[config.mk]
export PLATFORM = ihp-sg13g2
export DESIGN_NAME = reg_scoreboard
export DESIGN_NICKNAME = d
export VERILOG_FILES = /design/src/rtl/reg_scoreboard.sv
export SDC_FILE = /design/constraint.sdc
export NUM_CORES = 1
export LEC_CHECK = 0
export ABC_AREA = 1
export ABC_CLOCK_PERIOD_IN_PS = 6900
export BUFFER_PORTS_ARGS = -buffer_cell sg13g2_buf_2
export CAP_MARGIN = 5
export CORE_MARGIN = 24
export CORE_UTILIZATION = 53
export DETAILED_ROUTE_END_ITERATION = 10
export GPL_TIMING_DRIVEN = 0
export PLACE_DENSITY = 0.83
export SYNTH_ARGS = -nofsm -noshare
export SYNTH_HDL_FRONTEND = slang
export SYNTH_SLANG_ARGS = --single-unit
export TNS_END_PERCENT = 50
[constraint.sdc]
create_clock -name clk -period 6.9 [get_ports clk]
set_input_delay 1.035 -clock clk [delete_from_list [all_inputs] [get_ports clk]]
set_output_delay 1.035 -clock clk [all_outputs]
set_load 0.005 [all_outputs]
[src/rtl/reg_scoreboard.sv]
// Register scoreboard: counts in-flight writes per destination register,
// publishes the pending-destination mask for RAW stalls and blocks issue
// after a flush until every outstanding write has retired.
module reg_scoreboard #(
    parameter int CNT_W   = 2,
    parameter int TOTAL_W = 4
) (
    input  logic               clk,
    input  logic               reset,
    input  logic               flush,
    input  logic               issue_valid,
    input  logic [4:0]         issue_rd,
    output logic               issue_ready,
    input  logic               wb_valid,
    input  logic [4:0]         wb_rd,
    output logic [31:0]        pending_mask,
    output logic [TOTAL_W-1:0] outstanding,
    output logic               draining,
    output logic               underflow_err
);

    localparam logic [CNT_W-1:0]   CNT_MAX   = {CNT_W{1'b1}};
    localparam logic [TOTAL_W-1:0] TOTAL_MAX = {TOTAL_W{1'b1}};

    typedef enum logic {
        RUN   = 1'b0,
        DRAIN = 1'b1
    } state_t;

    state_t             state_q, state_d;
    logic [CNT_W-1:0]   cnt_q [32];
    logic [CNT_W-1:0]   cnt_d [32];
    logic [31:0]        mask_q, mask_d;
    logic [TOTAL_W-1:0] total_q, total_d;
    logic               underflow_q, underflow_d;

    logic accept;
    logic wb_hit;
    logic same_rd_issue;
    logic wb_retires;

    // Issue gating and the global retire/underflow decisions. Register x0
    // never counts: rd=0 is filtered out of both accept and wb_hit.
    always_comb begin
        issue_ready   = (state_q == RUN) && !flush &&
                        (cnt_q[issue_rd] != CNT_MAX) && (total_q != TOTAL_MAX);
        accept        = issue_valid && issue_ready && (issue_rd != 5'd0);
        wb_hit        = wb_valid && (wb_rd != 5'd0);
        same_rd_issue = accept && (issue_rd == wb_rd);
        // A writeback to an idle register is only legal if it pairs with a
        // same-cycle issue to that register (it retires the new write).
        wb_retires    = wb_hit && ((cnt_q[wb_rd] != '0) || same_rd_issue);
        underflow_d   = underflow_q || (wb_hit && !wb_retires);

        total_d = total_q;
        if (accept && !wb_retires) begin
            total_d = total_q + TOTAL_W'(1);
        end else if (!accept && wb_retires) begin
            total_d = total_q - TOTAL_W'(1);
        end
    end

    genvar gi;
    generate
        for (gi = 0; gi < 32; gi++) begin : g_cnt
            logic inc;
            logic dec;

            // Per-register next count; simultaneous issue and retire cancel.
            always_comb begin
                inc = accept && (issue_rd == 5'(gi));
                dec = wb_retires && (wb_rd == 5'(gi));
                cnt_d[gi] = cnt_q[gi];
                if (inc && !dec) begin
                    cnt_d[gi] = cnt_q[gi] + CNT_W'(1);
                end else if (!inc && dec) begin
                    cnt_d[gi] = cnt_q[gi] - CNT_W'(1);
                end
                mask_d[gi] = (gi != 0) && (cnt_d[gi] != '0);
            end

            // Per-register pending counter.
            always_ff @(posedge clk or posedge reset) begin
                if (reset) begin
                    cnt_q[gi] <= '0;
                end else begin
                    cnt_q[gi] <= cnt_d[gi];
                end
            end
        end
    endgenerate

    // Flush recovery: leave DRAIN once the last outstanding write is gone.
    always_comb begin
        state_d = state_q;
        case (state_q)
            RUN: begin
                if (flush) state_d = DRAIN;
            end
            DRAIN: begin
                if (!flush && (total_d == '0)) state_d = RUN;
            end
            default: state_d = RUN;
        endcase
    end

    // Global state, outstanding count, registered mask and sticky error.
    always_ff @(posedge clk or posedge reset) begin
        if (reset) begin
            state_q     <= RUN;
            total_q     <= '0;
            mask_q      <= '0;
            underflow_q <= 1'b0;
        end else begin
            state_q     <= state_d;
            total_q     <= total_d;
            mask_q      <= mask_d;
            underflow_q <= underflow_d;
        end
    end

    assign pending_mask  = mask_q;
    assign outstanding   = total_q;
    assign draining      = (state_q == DRAIN);
    assign underflow_err = underflow_q;

endmodule
==> flow_metrics.env <==
export IMPL_rsz0062_at_grt="no"
export IMPL_synth_cell_types=32
export IMPL_r2r_end="pending_mask[24]"
export IMPL_route_detailed_drc=0
export IMPL_dpl_hpwl_um=19300
export IMPL_rows=38
export IMPL_synthesis_area_um2=11600
export IMPL_status="finished, violations left"
export IMPL_path_buf_inv=10
export IMPL_crit_fanout=8
export IMPL_io_pins=54
export IMPL_min_delay_start="underflow_err"
export IMPL_synthTopCellsByArea="dfrbpq_1 (42%), nand2_1 (16%), nand3_1 (6.9%)"
export IMPL_drt_initial_drc_count=495
export IMPL_crit_arrival_ps=4400
export IMPL_holdCritPathClass="register to register"
export IMPL_violations="fanout limit"
export IMPL_metal3_length_um=10900
export IMPL_place_ws_ps=2440
export IMPL_wl_um=24900
export IMPL_antenna_found_initial=0
export IMPL_layout_setup_ws_ps=2680
export IMPL_hold_depth=2
export IMPL_power_density_nw_per_um2=169
export IMPL_drive_above_1_share_pct=13.2
export IMPL_end_kind="register"
export IMPL_initial_utilization_pct=54.6
export IMPL_clk_pin_slew_worst_paths_ps=30
export IMPL_gp_congestion=0.515
export IMPL_routed_wl_metal4_um=1660
export IMPL_layout_nets=1007
export IMPL_vias_per_cell=5.89
export IMPL_fp_dieW_um=196
export IMPL_crit_start="issue_rd[1]"
export IMPL_synthFlopType="dfrbpq_1"
export IMPL_synthToLayoutAreaGrowth_pct=12.9
export IMPL_drtAntennaViolNets=0
export IMPL_maxCapViolCount=0
export IMPL_min_period_ps=4220
export IMPL_htreeDepth=4
export IMPL_final_common_cell="nand2_1"
export IMPL_r2r_slack_ps=4260
export IMPL_grt_ovfl_total=0
export IMPL_grt_use_total_pct=8.80
export IMPL_max_slew_worst_pin_slew_ps=326
export IMPL_syn_instance_count=891
export IMPL_synth_top_area_cell="dfrbpq_1"
export IMPL_skew_ps=8.94
export IMPL_tap_cells=0
export IMPL_fin_crit_sh_pct=61.2
export IMPL_synth_seq_cells=99
export IMPL_crit_required_ps=7070
export IMPL_clockRootBuffer="buf_8"
export IMPL_fin_hold_ws_ps=286
export IMPL_wl_per_cell_um=24.8
export IMPL_tns_ps=0
export IMPL_fmax_mhz=237
export IMPL_synth_top_area_share_pct=41.8
export IMPL_fillers=1123
export IMPL_cpPeakStageDelay_ps=270
export IMPL_drv_fanout=1
export IMPL_slew_viol_final=0
export IMPL_numPortBuffers=46
export IMPL_first_pass_iters=5
export IMPL_clk_latency_ps=310
export IMPL_core_um2=21200
export IMPL_vias=5905
export IMPL_peakVddDrop_uv=5090
export IMPL_grt_pass1_wl_um=38400
export IMPL_path_common_cell="nand3_1"
export IMPL_clock_sinks=99
export IMPL_wl_metal2_um=12300
export IMPL_r2r_start="cnt_q[16]"
export IMPL_multi_input_area_um2=5530
export IMPL_ys_warn_count=1
export IMPL_grt_pass1_vias=5641
export IMPL_cts_tree="done"
export IMPL_die_area_um2=38400
export IMPL_start_kind="primary input"
export IMPL_diodes=0
export IMPL_ys_seq_area_share_pct=41.8
export IMPL_post_cts_resize_count=0
export IMPL_layout_common_cells="nand2_1 (255), inv_1 (141), dfrbpq_1 (99), nand3_1 (88), nor2_1 (77)"
export IMPL_clock_path_buffers=2
export IMPL_setup_viol=0
export IMPL_relSlewSlack_pct=87.0
export IMPL_cpMaxStageDelayCell="buf_1"
export IMPL_avgSynthCellArea_um2=13.0
export IMPL_critPathKind="primary input to register"
export IMPL_die_y_um=196
export IMPL_hold_viol=0
export IMPL_grt_max_degree=17
export IMPL_p_leak_nw=589
export IMPL_r2r_cells=21
export IMPL_postCtsHoldBufs=0
export IMPL_synth_nets=906
export IMPL_cts_setup_buffers=0
export IMPL_cts_buffers=17
export IMPL_min_to="underflow_err"
export IMPL_seq_area_um2=4850
export IMPL_critPathTopFamily="buffers and inverters"
power by group:
part	internal, mW	switching, mW	total, mW
clock	0.353	0.174	0.527
sequential	1.08	0.110	1.19
combinational	0.223	0.278	0.501
worst max-delay path by stage:
stage                                   to  slack [ps]  depth (start not counted)
after CTS                 pending_mask[13]        2740                         28
after global routing      pending_mask[13]        2460                         28
after global placement    pending_mask[21]        3280                          2
after detailed placement  pending_mask[24]        2440                         26
after floorplan                   cnt_q[0]        3950                          1
final                     pending_mask[24]        2680                         26
logic make-up after synthesis:
| kind of cell | count (synthesis) | synth area share [%] |
|---|---|---|
| XOR/XNOR | 39 | 4.88 |
| other | 1 | 0.0626 |
| AND/OR/NAND/NOR | 542 | 38.2 |
| AO/OA/AOI/OAI | 56 | 4.58 |
| buffers and inverters | 154 | 10.4 |
| flip-flops | 99 | 41.8 |
per-stage QoR:
stage	total power, mW	area, um^2	instances	util, %
floorplan	1.51	11600	891	-
global placement	1.68	12000	937	56.6
detailed placement	1.70	12300	973	57.8
CTS	2.23	13100	1003	61.7
global route	2.34	13100	1003	61.7
finish	2.22	13100	1003	61.7
worst register-to-register path: cells and delay by family, from the launching register on:
| kind | cells | stage delay (ps) |
|---|---|---|
| and+or+nand+nor | 16 | 1460 |
| buffers and inverters | 4 | 740 |
| DFF | 1 | 220 |
| AOI/OAI and AO/OA | 1 | 100 |
layer usage:
metal | vias to the layer above | global-route usage [%] | part of all wire, %
Metal5 | - | 0 | 0.33
Metal4 | 9 | 0.126 | 6.7
Metal3 | 242 | 14.2 | 44
Metal2 | 2609 | 21.7 | 49
Metal1 | 3045 | - | -
cell usage after synthesis (9+ instances only):
cell	number
nand2_2	26
nor2_2	17
nand3_1	88
inv_1	128
o21ai_1	23
dfrbpq_1	99
nand2b_1	37
xnor2_1	30
nor2_1	77
xor2_1	9
nand2_1	255
a21oi_1	23
nor3_1	12
buf_8	10
final cells by class:
class / count / area share [%]
flip-flops and latches: 99 / 37.0
repair buffers: 82 / 5.18
multi-input cells: 637 / 42.2
clock inverters: 13 / 0.540
clock buffers: 17 / 5.72
inverters: 133 / 5.79
tie cells: 1 / 0.0554
plain buffers: 21 / 3.46
sequential cells by signal, summed over array words and instances, names as in the netlist:
register / count
pending_mask: 31
draining: 1
cnt_q: 62
underflow_err: 1
outstanding: 4
Power figures use the tool's default switching activity.
